**src/rtl/sm83_decode.sv**
```systemverilog
// -----------------------------------------------------------------------------
// sm83_pkg / sm83_decode
//
// Instruction register and opcode decoder sitting directly in front of the
// control sequencer. The opcode byte is captured from the memory data bus on
// every accepted fetch cycle. A registered ctl_op plus r8 operand selects are
// then presented to the sequencer and register file. The block tracks the CB
// prefix, HALT and illegal-opcode lockup so that the sequencer sees exactly one
// ctl_op per instruction.
//
// Ports:
//   clk          core clock, rising edge
//   rst          synchronous, active-high reset
//   fetch_cycle  mem_rdata carries the next opcode byte this cycle
//   mem_rdata    memory read data bus (8 bits)
//   irq_wake     single-cycle wake request, leaves HALTED
//   ctl_op       decoded operation (sm83_pkg::ctl_op_t)
//   r8_dst       destination r8 index (B,C,D,E,H,L,(HL),A = 0..7)
//   r8_src       source r8 index, same encoding
//   cb_mode      high while ctl_op = CTL_CB_OP
//   opcode_q     raw instruction register contents
//   halted       high in the HALTED state
//   illegal      sticky illegal-opcode flag
//
// Build option:
//   SM83_ILLEGAL_TRAP_EN  When defined, the eleven unused opcodes lock the
//                         decoder (CTL_ILLEGAL, illegal=1) until reset. When
//                         undefined, they decode as CTL_NOP and illegal is 0.
// -----------------------------------------------------------------------------

package sm83_pkg;
   typedef enum logic [2:0] {
      CTL_NOP       = 3'd0,
      CTL_LD_R8_D8  = 3'd1,
      CTL_LD_R8_R8  = 3'd2,
      CTL_HALT      = 3'd3,
      CTL_PREFIX_CB = 3'd4,
      CTL_CB_OP     = 3'd5,
      CTL_ILLEGAL   = 3'd6
   } ctl_op_t;
endpackage

module sm83_decode
   import sm83_pkg::*;
#(
   parameter logic [7:0] RESET_OPCODE = 8'h00
) (
   input  logic       clk,
   input  logic       rst,
   input  logic       fetch_cycle,
   input  logic [7:0] mem_rdata,
   input  logic       irq_wake,
   output ctl_op_t    ctl_op,
   output logic [2:0] r8_dst,
   output logic [2:0] r8_src,
   output logic       cb_mode,
   output logic [7:0] opcode_q,
   output logic       halted,
   output logic       illegal
);

   typedef enum logic [1:0] {
      ST_RUN     = 2'd0,
      ST_CB_WAIT = 2'd1,
      ST_HALTED  = 2'd2
`ifdef SM83_ILLEGAL_TRAP_EN
      , ST_LOCKED = 2'd3
`endif
   } state_t;

   state_t     state_q, state_d;
   ctl_op_t    op_q, op_d;
   logic [7:0] ir_q, ir_d;
   logic [2:0] dst_q, dst_d;
   logic [2:0] src_q, src_d;
   logic       cb_q, cb_d;
   logic       halt_q, halt_d;
`ifdef SM83_ILLEGAL_TRAP_EN
   logic       ill_q, ill_d;

   // Unused SM83 opcode slots; executing one of them hangs the real part.
   function automatic logic is_illegal(input logic [7:0] op);
      case (op)
         8'hD3, 8'hDB, 8'hDD, 8'hE3, 8'hE4, 8'hEB,
         8'hEC, 8'hED, 8'hF4, 8'hFC, 8'hFD: is_illegal = 1'b1;
         default:                           is_illegal = 1'b0;
      endcase
   endfunction
`endif

   always_ff @(posedge clk) begin
      if (rst) begin
         state_q <= ST_RUN;
         op_q    <= CTL_NOP;
         ir_q    <= RESET_OPCODE;
         dst_q   <= 3'd0;
         src_q   <= 3'd0;
         cb_q    <= 1'b0;
         halt_q  <= 1'b0;
`ifdef SM83_ILLEGAL_TRAP_EN
         ill_q   <= 1'b0;
`endif
      end else begin
         state_q <= state_d;
         op_q    <= op_d;
         ir_q    <= ir_d;
         dst_q   <= dst_d;
         src_q   <= src_d;
         cb_q    <= cb_d;
         halt_q  <= halt_d;
`ifdef SM83_ILLEGAL_TRAP_EN
         ill_q   <= ill_d;
`endif
      end
   end

   always_comb begin
      // Everything holds unless a fetch or wake is accepted.
      state_d = state_q;
      op_d    = op_q;
      ir_d    = ir_q;
      dst_d   = dst_q;
      src_d   = src_q;
      cb_d    = cb_q;
      halt_d  = halt_q;
`ifdef SM83_ILLEGAL_TRAP_EN
      ill_d   = ill_q;
`endif
      case (state_q)
         ST_RUN: begin
            if (fetch_cycle) begin
               ir_d = mem_rdata;
               cb_d = 1'b0;
               // 0x76 sits inside the 01dddsss block (LD (HL),(HL)), so it must be tested first.
               if (mem_rdata == 8'h76) begin
                  op_d    = CTL_HALT;
                  halt_d  = 1'b1;
                  state_d = ST_HALTED;
               end else if (mem_rdata[7:6] == 2'b01) begin
                  op_d  = CTL_LD_R8_R8;
                  dst_d = mem_rdata[5:3];
                  src_d = mem_rdata[2:0];
               end else if (mem_rdata[7:6] == 2'b00 && mem_rdata[2:0] == 3'b110) begin
                  op_d  = CTL_LD_R8_D8;
                  dst_d = mem_rdata[5:3];
               end else if (mem_rdata == 8'hCB) begin
                  op_d    = CTL_PREFIX_CB;
                  state_d = ST_CB_WAIT;
`ifdef SM83_ILLEGAL_TRAP_EN
               end else if (is_illegal(mem_rdata)) begin
                  op_d    = CTL_ILLEGAL;
                  ill_d   = 1'b1;
                  state_d = ST_LOCKED;
`endif
               end else begin
                  op_d = CTL_NOP;
               end
            end
         end
         ST_CB_WAIT: begin
            // Every CB-page opcode names its r8 operand in bits [2:0].
            if (fetch_cycle) begin
               ir_d    = mem_rdata;
               op_d    = CTL_CB_OP;
               cb_d    = 1'b1;
               dst_d   = mem_rdata[2:0];
               src_d   = mem_rdata[2:0];
               state_d = ST_RUN;
            end
         end
         ST_HALTED: begin
            // A fetch coinciding with the wake is dropped.
            if (irq_wake) begin
               op_d    = CTL_NOP;
               halt_d  = 1'b0;
               state_d = ST_RUN;
            end
         end
         default: begin
            // LOCKED: everything held until reset.
         end
      endcase
   end

   assign ctl_op   = op_q;
   assign r8_dst   = dst_q;
   assign r8_src   = src_q;
   assign cb_mode  = cb_q;
   assign opcode_q = ir_q;
   assign halted   = halt_q;
`ifdef SM83_ILLEGAL_TRAP_EN
   assign illegal  = ill_q;
`else
   assign illegal  = 1'b0;
`endif

endmodule

```
**config.mk**
```make
export PLATFORM = ihp-sg13g2
export DESIGN_NAME = sm83_decode
export DESIGN_NICKNAME = d
export VERILOG_FILES = /design/src/rtl/sm83_decode.sv
export SDC_FILE = /design/constraint.sdc
export NUM_CORES = 1
export LEC_CHECK = 0
export ABC_AREA = 1
export BUFFER_PORTS_ARGS = -buffer_cell sg13g2_buf_4
export CORE_AREA = 24 24 87 90
export CTS_CLUSTER_DIAMETER = 150
export CTS_CLUSTER_SIZE = 4
export DETAILED_ROUTE_END_ITERATION = 10
export DIE_AREA = 0 0 111 114
export GPL_TIMING_DRIVEN = 0
export PLACE_DENSITY = 0.79
export RECOVER_POWER = 50
export SLEW_MARGIN = 0
export SYNTH_ARGS = -nofsm -noshare
export SYNTH_HDL_FRONTEND = slang
export SYNTH_SLANG_ARGS = --single-unit
```
**constraint.sdc**
```tcl
create_clock -name clk -period 1.5 [get_ports clk]
set_input_delay 0.3 -clock clk [delete_from_list [all_inputs] [get_ports clk]]
set_output_delay 0.3 -clock clk [all_outputs]
set_load 0.03 [all_outputs]
```
==> flow_summary.ini, run 1 <==
[yosys]
synth_commonest_cells = nand2_1 (27), dfrbpq_1 (21), a21oi_1 (19)
synth_area_leaders = dfrbpq_1 (49%), nand2_1 (9.4%), a21oi_1 (8.2%)
syn_inst = 144
ys_types = 21
avgSynthCellArea_um2 = 14.6
ys.flop_type = dfrbpq_1
synth_most_common_cell = nand2_1
synth_area_leader_cell = dfrbpq_1
synth_area_um2 = 2100
synth_warnings = 1
synth_top_area_share_pct = 49.1
ys_seq_area_share_pct = 49.1
synth-seq-cells = 21

[setup_path]
cpMostUsedCell = buf_1
cp_slowest_cell = nand2_1
max_stage_delay_ns = 0.22
endpoint_kind = register
start_kind = register
critical_path.cell_chain = inv_1 -> nand2_1 -> inv_8 -> buf_1 -> buf_2 -> buf_1 -> nand2b_1 -> a21oi_1
cp.arrival_ns = 1.38
crit_family = buffers and inverters
crit_type = reg2reg
cp_num_buf_inv = 5
worstPathRequired_ns = 1.58
critical_path.max_fanout = 8

[clocking]
cts-hold-fix-buffers = 0
cts_resized = 0
root_buffer = buf_2
clk_pin_slew_ns = 0.07
insertion_delay_ns = 0.20
cts_made_buffers = 5
h-tree-depth = 2
cts_tree = done
post-cts-setup-buffers = 0
numClockSinks = 21
clockBufferDepth = 2

[floorplan]
coreArea_um2 = 3800
fp.dieW_um = 111
rows = 16
die_h_um = 114
dieArea_um2 = 12700
tap-cell-count = 0
pin_count = 32
start_util_pct = 55.1

[timing]
setup_violations = 0
fin_skew_ns = 0.00456
drv_slew = 0
fmax_mhz = 766
min_period_over_period_pct = 87.0
drv_fanout = 0
tns_ns = 0
layout_setup_ws_ns = 0.195
hold_viol_final = 0
whs_ns = 0.226
rsz0062_at_grt = no
relSlewSlack_pct = 91.5
tightestPinTransition_ns = 0.212
timing.final.crit_period_ns = 1.31

[cells_and_area]
fin_area_um2 = 2640
drive_gt1_share_pct = 14.4
final_nets = 219
area_delta_synth_final_pct = 25.9
final_util_pct = 69.4
stdcell_count = 208
antennaDiodeCount = 0
fillCellCount = 196

[routing]
wirelength_mm = 4.26
wl_per_cell_um = 20.5
route.metal3.wl_mm = 1.88
first_pass_iters = 4
drt-metal2-wl_mm = 2.32
drt_first_iter_violations = 103
drcViolationCount = 0
num_vias = 1047
wl_metal4_um = 65
post_drt_via_cell_ratio = 5.03
highest_layer = Metal4
ant_nets = 0

[placed_design]
portBuffers = 30
hpwlAfterDp_mm = 3.57
placed_area_um2 = 2720
place_ws_ns = 0.144
finalWeightedCongestion = 0.543
placed_cells = 200

[pwr]
power_frac_clock_pct = 14.4
swShare_pct = 24.0
p_int_mw = 1.01
finalPower_mw = 1.33
ir_worst_vdd_mv = 8.98
leakage_nw = 85.7
combPwrFrac_pct = 22.1
netSwitchingPower_mw = 0.319
seqPwrFrac_pct = 63.5
powerDensity_nw_per_um2 = 504

[grt]
overflow = 0
track_usage_pct = 4.85
grt_start_max_net_pins = 9
antenna_found_initial = 0
grt_pass1_vias = 1072
grt_pass1_wl_mm = 6.56

[hold_path]
hold_path_class = in2reg

[job]
cap_violations = 0

[run_status]
status = complete, no violations
## cells in the final DEF (no fill, tap or decap), types with 2 or more instances in the layout
cell type,synthesis,routed
nand2_1,27,27
buf_1,1,26
dfrbpq_1,21,21
tiehi,1,21
a21oi_1,19,19
inv_1,12,16
buf_4,2,13
o21ai_1,10,10
nor2_1,9,9
nand2b_1,8,8
nor2b_1,8,8
nand3_1,6,6
buf_2,1,6
nand4_1,6,6
nand2_2,4,4
inv_4,3,2
nor2_2,2,2
## path summary, 6_finish.rpt
path | endpoint | start | slack, ns | cells past startpoint
setup / recovery | halted | state_q[1] | 0.19 | 8
hold / removal | ctl_op[2] | rst | 0.23 | 2
setup reg to reg | halted | state_q[1] | 0.19 | 8
hold reg to reg | opcode_q[7] | opcode_q[7] | 0.29 | 2
## area by class of cell
cell class | instances | area [um^2] | share of cell area (%)
sequential | 21 | 1030 | 39.0
clock buffer | 5 | 45.4 | 1.72
multi-input combinational | 100 | 867 | 32.9
buffer | 5 | 68.9 | 2.61
inverter | 16 | 111 | 4.20
timing repair buffer | 36 | 341 | 12.9
tie | 22 | 160 | 6.05
clock inverter | 3 | 16.3 | 0.619
## power groups by stage
stage               logic (mW)  clock network, mW  registers, mW
finish                   0.293              0.192          0.845
CTS                      0.326              0.199          0.849
floorplan                0.159                  0          0.904
detailed placement       0.325                  0          0.863
global route             0.323              0.223          0.847
global placement         0.314                  0          0.861
## flip-flops by register name, indices dropped and copies added (netlist names)
signal and cells:
cb_mode 1, ctl_op 3, r8_src 3, state_q 2, opcode_q 8, halted 1, r8_dst 3
## routing by layer
layer,vias to the layer above,GRT usage (%)
Metal1,584,-
Metal4,0,0
Metal5,-,0
Metal3,8,7.59
Metal2,455,12.5
## cells by family (layout without fill, tap and decap cells)
family | Yosys count | count (layout) | share of synthesized area, %
AOI/OAI and AO/OA | 29 | 29 | 12.6
other | 2 | 22 | 0.693
and+or+nand+nor | 71 | 71 | 28.8
DFF | 21 | 21 | 49.1
buffers and inverters | 21 | 65 | 8.83
Power figures use the tool's default switching activity.
==> inputs of run 2 (changes only) <==
Settings changed: CTS_BUF_LIST set to sg13g2_buf_16, RECOVER_POWER 50 to unset.
==> run 2 against run 1 <==
Register-to-register slack improved by 0.09 ns. Clock power rose to 3.5 times the previous value. Non-clock buffer count did not move. Global-route usage rose by 0.13 points. Via count barely moved. Largest power group unchanged.
==> flow_summary.ini, run 2 (synthesis gave the netlist of run 1 again) <==
[routing]
highest_layer = Metal4
drt_first_iter_violations = 88
first_pass_iters = 4
ant_nets = 0
wl_metal4_um = 63
drcViolationCount = 0
drt-metal2-wl_mm = 2.47
route.metal3.wl_mm = 1.87
num_vias = 1046
wl_per_cell_um = 21.1
wirelength_mm = 4.39
post_drt_via_cell_ratio = 5.03

[setup_path]
r2r_cells = 8
reg2reg_from = state_q[1]
start_kind = input port
reg2reg_slack_ns = 0.28
critical_path.max_fanout = 8
endpoint_kind = register
cp.arrival_ns = 1.23
crit_start = fetch_cycle
r2r_end = ctl_op[1]
crit_type = in2reg
worstPathRequired_ns = 1.51

[clocking]
clk_pin_slew_ns = 0.02
post-cts-setup-buffers = 0
h-tree-depth = 2
clockBufferDepth = 2
cts_resized = 0
root_buffer = buf_16
cts-hold-fix-buffers = 0
cts_tree = done
cts_made_buffers = 5
insertion_delay_ns = 0.13
numClockSinks = 21

[grt]
overflow = 0
antenna_found_initial = 0
grt_pass1_wl_mm = 6.77
grt_start_max_net_pins = 9
grt_pass1_vias = 1094
track_usage_pct = 4.98

[cells_and_area]
fillCellCount = 162
final_cell_mix = buf_4 (32), nand2_1 (27), dfrbpq_1 (21), tiehi (21), a21oi_1 (19)
antennaDiodeCount = 0
final_util_pct = 77.9
final_common_cell = buf_4
drive_gt1_share_pct = 24.0
final_nets = 219
seqCellArea_um2 = 1030
fin_area_um2 = 2960
area_delta_synth_final_pct = 41.4
multi_input_area_um2 = 867
largest_reg_flops = 8

[timing]
relSlewSlack_pct = 91.7
min_period_over_period_pct = 81.7
hold_viol_final = 0
fmax_mhz = 816
drv_fanout = 0
whs_ns = 0.284
setup_violations = 0
drv_slew = 0
tns_ns = 0
fin_skew_ns = 0.000693
rsz0062_at_grt = no
timing.final.crit_period_ns = 1.23
tightestPinTransition_ns = 0.209

[hold_path]
worstHoldEndpoint = opcode_q[7]
hold_path_class = reg2reg
min_from = opcode_q[7]
min_path_cells = 2

[pwr]
powerDensity_nw_per_um2 = 625
leakage_nw = 77.7
finalPower_mw = 1.85
ir_worst_vdd_mv = 21.0

[floorplan]
start_util_pct = 55.1
fp.dieW_um = 111
die_h_um = 114
pin_count = 32
coreArea_um2 = 3800
tap-cell-count = 0
rows = 16
dieArea_um2 = 12700

[placed_design]
placed_area_um2 = 2720
finalWeightedCongestion = 0.543
portBuffers = 30
hpwlAfterDp_mm = 3.57

[job]
cap_violations = 0

[run_status]
status = complete, no violations
[run 2: cell types whose count changed in the layout (fill, tap and decap cells not counted)]
cell	previous run	this run
inv_1	16	15
buf_4	13	32
inv_4	2	3
buf_1	26	7
buf_16	0	5
buf_2	6	1
[run 2: worst max path at each step]
| stage | endpoint | cells past startpoint |
|---|---|---|
| finish | ctl_op[1] | 8 |
| global route | halted | 8 |
| CTS | halted | 8 |
| detailed placement | halted | 8 |
| global placement | r8_dst[2] | 9 |
| floorplan | r8_src[0] | 8 |
[run 2: final cells by class]
class | instances | share of cell area [%]
clock buffer | 5 | 7.65
multi-input combinational | 100 | 29.3
timing repair buffer | 36 | 16.2
inverter | 16 | 3.92
buffer | 5 | 2.33
tie | 22 | 5.39
sequential | 21 | 34.7
clock inverter | 3 | 0.551
[run 2: stage by stage]
stage	setup slack (ns)	instances
floorplan	0.555	164
global placement	0.397	194
detailed placement	0.144	200
CTS	0.285	208
global route	0.180	208
finish	0.274	208
[run 2: routing by layer]
| metal | up-vias | GRT usage, % |
|---|---|---|
| Metal4 | 0 | 0 |
| Metal1 | 587 | - |
| Metal2 | 445 | 13.2 |
| Metal5 | - | 0 |
| Metal3 | 14 | 7.53 |
[run 2: power by group]
group | internal, mW | switching (mW)
Clock | 0.491 | 0.175
Sequential | 0.835 | 0.0225
Combinational | 0.143 | 0.185
Total | 1.47 | 0.383
[run 2: worst max-delay path, stage by stage]
cell and delay (ns):
buf_4 0.06, nand2_1 0.18, inv_8 0.05, buf_1 0.17, buf_8 0.12, buf_1 0.16
nand3_1 0.11, a21oi_1 0.09
==> inputs of run 3 (changes only) <==
Settings changed: ABC_AREA 1 to 0, CORE_AREA 24 24 87 90 to unset, CORE_MARGIN set to 24, CORE_UTILIZATION set to 47, DIE_AREA 0 0 111 114 to unset, PLACE_DENSITY 0.79 to 0.74.
Clock period 1.5 ns to 1.1 ns, I/O delays scaled along.
==> run 3 against run 2 <==
Hold slack worse by 0.012 ns. Critical endpoint is now r8_dst[1]. Register-to-register slack got worse by 0.19 ns. Largest cell class unchanged. First-iteration DRC count down 38%. Critical path depth fell by 4. Synthesized area decreased by 4.8%. Sequential share of layout area increased by 1.1 points.
==> flow_summary.ini, run 3 <==
[yosys]
syn_inst = 124
synth_area_um2 = 1990
synth_area_leaders = dfrbpq_1 (52%), nand2_1 (11%), a21oi_1 (7.7%)
synth_area_leader_cell = dfrbpq_1
synth_most_common_cell = nand2_1
synth-seq-cells = 21
synth_top_area_share_pct = 51.6
ys.flop_type = dfrbpq_1
avgSynthCellArea_um2 = 16.1
ys_types = 22
synth_warnings = 1
synth_commonest_cells = nand2_1 (29), dfrbpq_1 (21), a21oi_1 (17)
ys_seq_area_share_pct = 51.6

[routing]
num_vias = 1003
wl_per_cell_um = 22.3
post_drt_via_cell_ratio = 5.28
wirelength_mm = 4.23
drcViolationCount = 0
drt_first_iter_violations = 55
first_pass_iters = 4
ant_nets = 0

[pwr]
p_int_mw = 1.82
finalPower_mw = 2.16
power_frac_clock_pct = 41.9
ir_worst_vdd_mv = 16.1
combPwrFrac_pct = 8.2
seqPwrFrac_pct = 49.9
netSwitchingPower_mw = 0.338
powerDensity_nw_per_um2 = 749
swShare_pct = 15.7
leakage_nw = 86.8

[clocking]
clk_pin_slew_ns = 0.02
root_buffer = buf_16
cts_made_buffers = 5
numClockSinks = 21
clockBufferDepth = 2
cts_tree = done
cts-hold-fix-buffers = 0
insertion_delay_ns = 0.13
h-tree-depth = 2

[timing]
relSlewSlack_pct = 91.6
drv_slew = 0
setup_violations = 0
drv_fanout = 0
fin_skew_ns = 0.000759
timing.final.crit_period_ns = 1.01
layout_setup_ws_ns = 0.0892
hold_viol_final = 0
fmax_mhz = 989
whs_ns = 0.273
rsz0062_at_grt = no
min_period_over_period_pct = 91.9
tightestPinTransition_ns = 0.211

[run_status]
status = complete, no violations

[setup_path]
critical_path.cell_chain = buf_1 -> nor4_2 -> or3_2 -> mux2_1
r2r_cells = 4
cp.arrival_ns = 1.02
max_stage_delay_ns = 0.24
crit_start = state_q[0]
r2r_end = r8_dst[1]
endpoint = r8_dst[1]
reg2reg_from = state_q[0]
worstPathRequired_ns = 1.11
crit_type = reg2reg
endpoint_kind = register
cp_slowest_cell = nor4_2
start_kind = register
reg2reg_slack_ns = 0.09
critical_path.max_fanout = 8

[placed_design]
placed_area_um2 = 2600
finalWeightedCongestion = 0.532
portBuffers = 29
place_ws_ns = -0.146
hpwlAfterDp_mm = 3.42

[grt]
grt_pass1_vias = 1032
track_usage_pct = 4.87
overflow = 0
grt_pass1_wl_mm = 6.63
grt_start_max_net_pins = 9
antenna_found_initial = 0

[cells_and_area]
final_util_pct = 73.4
largest_reg_flops = 8
fillCellCount = 182
final_cell_mix = nand2_1 (29), buf_4 (29), dfrbpq_1 (21), tiehi (21), a21oi_1 (17)
antennaDiodeCount = 0
final_nets = 201
fin_area_um2 = 2880
drive_gt1_share_pct = 23.2
area_delta_synth_final_pct = 44.2

[job]
cap_violations = 0

[floorplan]
tap-cell-count = 0
coreArea_um2 = 3920
pin_count = 32
dieArea_um2 = 12800
die_h_um = 113
rows = 16
fp.dieW_um = 113
start_util_pct = 50.9

[hold_path]
hold_path_class = in2reg
-- run 3: cell count changes in the layout (fill, tap and decap cells not counted), moves of 3 or more --
| cell | previous run | this run |
|---|---|---|
| inv_1 | 15 | 5 |
| o21ai_1 | 10 | 3 |
| nand3_1 | 6 | 0 |
| nand4_1 | 6 | 0 |
| nor2_1 | 9 | 3 |
| nor2b_1 | 8 | 14 |
| buf_1 | 7 | 12 |
| nand2_2 | 4 | 0 |
| nand3b_1 | 0 | 4 |
| buf_4 | 32 | 29 |
| inv_4 | 3 | 0 |
| mux2_1 | 0 | 3 |
| mux2_2 | 0 | 3 |
-- run 3: cell type report --
class,instances,area [um^2],share of cell area (%)
plain buffers,6,45.4,1.58
repair buffers,38,490,17.0
multi-input cells,93,898,31.2
flip-flops and latches,21,1030,35.8
clock buffers,5,227,7.89
inverters,2,10.9,0.379
clock inverters,3,16.3,0.568
tie cells,22,160,5.55
-- run 3: cell families (layout without fill, tap and decap cells) --
kind of cell	Yosys count	after routing	share of synthesized area, %
mux	6	6	5.73
simple gates	64	64	28.0
other cells	2	22	0.728
flops	21	21	51.6
compound gates	23	23	11.1
buf+inv	8	54	2.82
-- run 3: worst min path at each step --
stage                             from  cells after the start  slack [ns]     endpoint
after floorplan           mem_rdata[0]                      2        0.32  opcode_q[0]
after global placement     opcode_q[0]                      2        0.29  opcode_q[0]
after detailed placement   opcode_q[1]                      2        0.29  opcode_q[1]
after CTS                 mem_rdata[3]                      3        0.27  opcode_q[3]
after global routing      mem_rdata[3]                      3        0.29  opcode_q[3]
final                     mem_rdata[3]                      3        0.27  opcode_q[3]
-- run 3: metrics by stage --
step | setup TNS [ns] | std cells
2_1_floorplan | 0 | 144
3_3_place_gp | 0 | 173
3_5_place_dp | -1.13 | 179
4_1_cts | 0 | 187
5_1_grt | 0 | 190
6_report | 0 | 190
-- run 3: power groups by stage --
stage	Clock, mW	Combinational [mW]	Sequential, mW
finish	0.904	0.177	1.07
global route	0.951	0.194	1.08
CTS	0.918	0.174	1.07
detailed placement	0	0.173	1.08
global placement	0	0.167	1.08
floorplan	0	0.0721	1.10
-- run 3: worst max-delay path, delay by kind of cell, from the launching register on --
family,cells,cell delay [ns]
simple gates,2,0.42
flops,1,0.17
mux,1,0.17
buf+inv,1,0.14
-- run 3: routing by layer --
layer	up-vias	wire length [um]	GRT usage, %
Metal1	539	-	-
Metal2	450	2420	13.2
Metal3	14	1740	7.05
Metal4	0	68	0
Metal5	-	0	0
-- run 3: what timing repair did --
item                       CTS  global route
pin swaps                    0             0
setup buffers                0             3
setup endpoints to repair    3            11
gates resized for setup      1             2
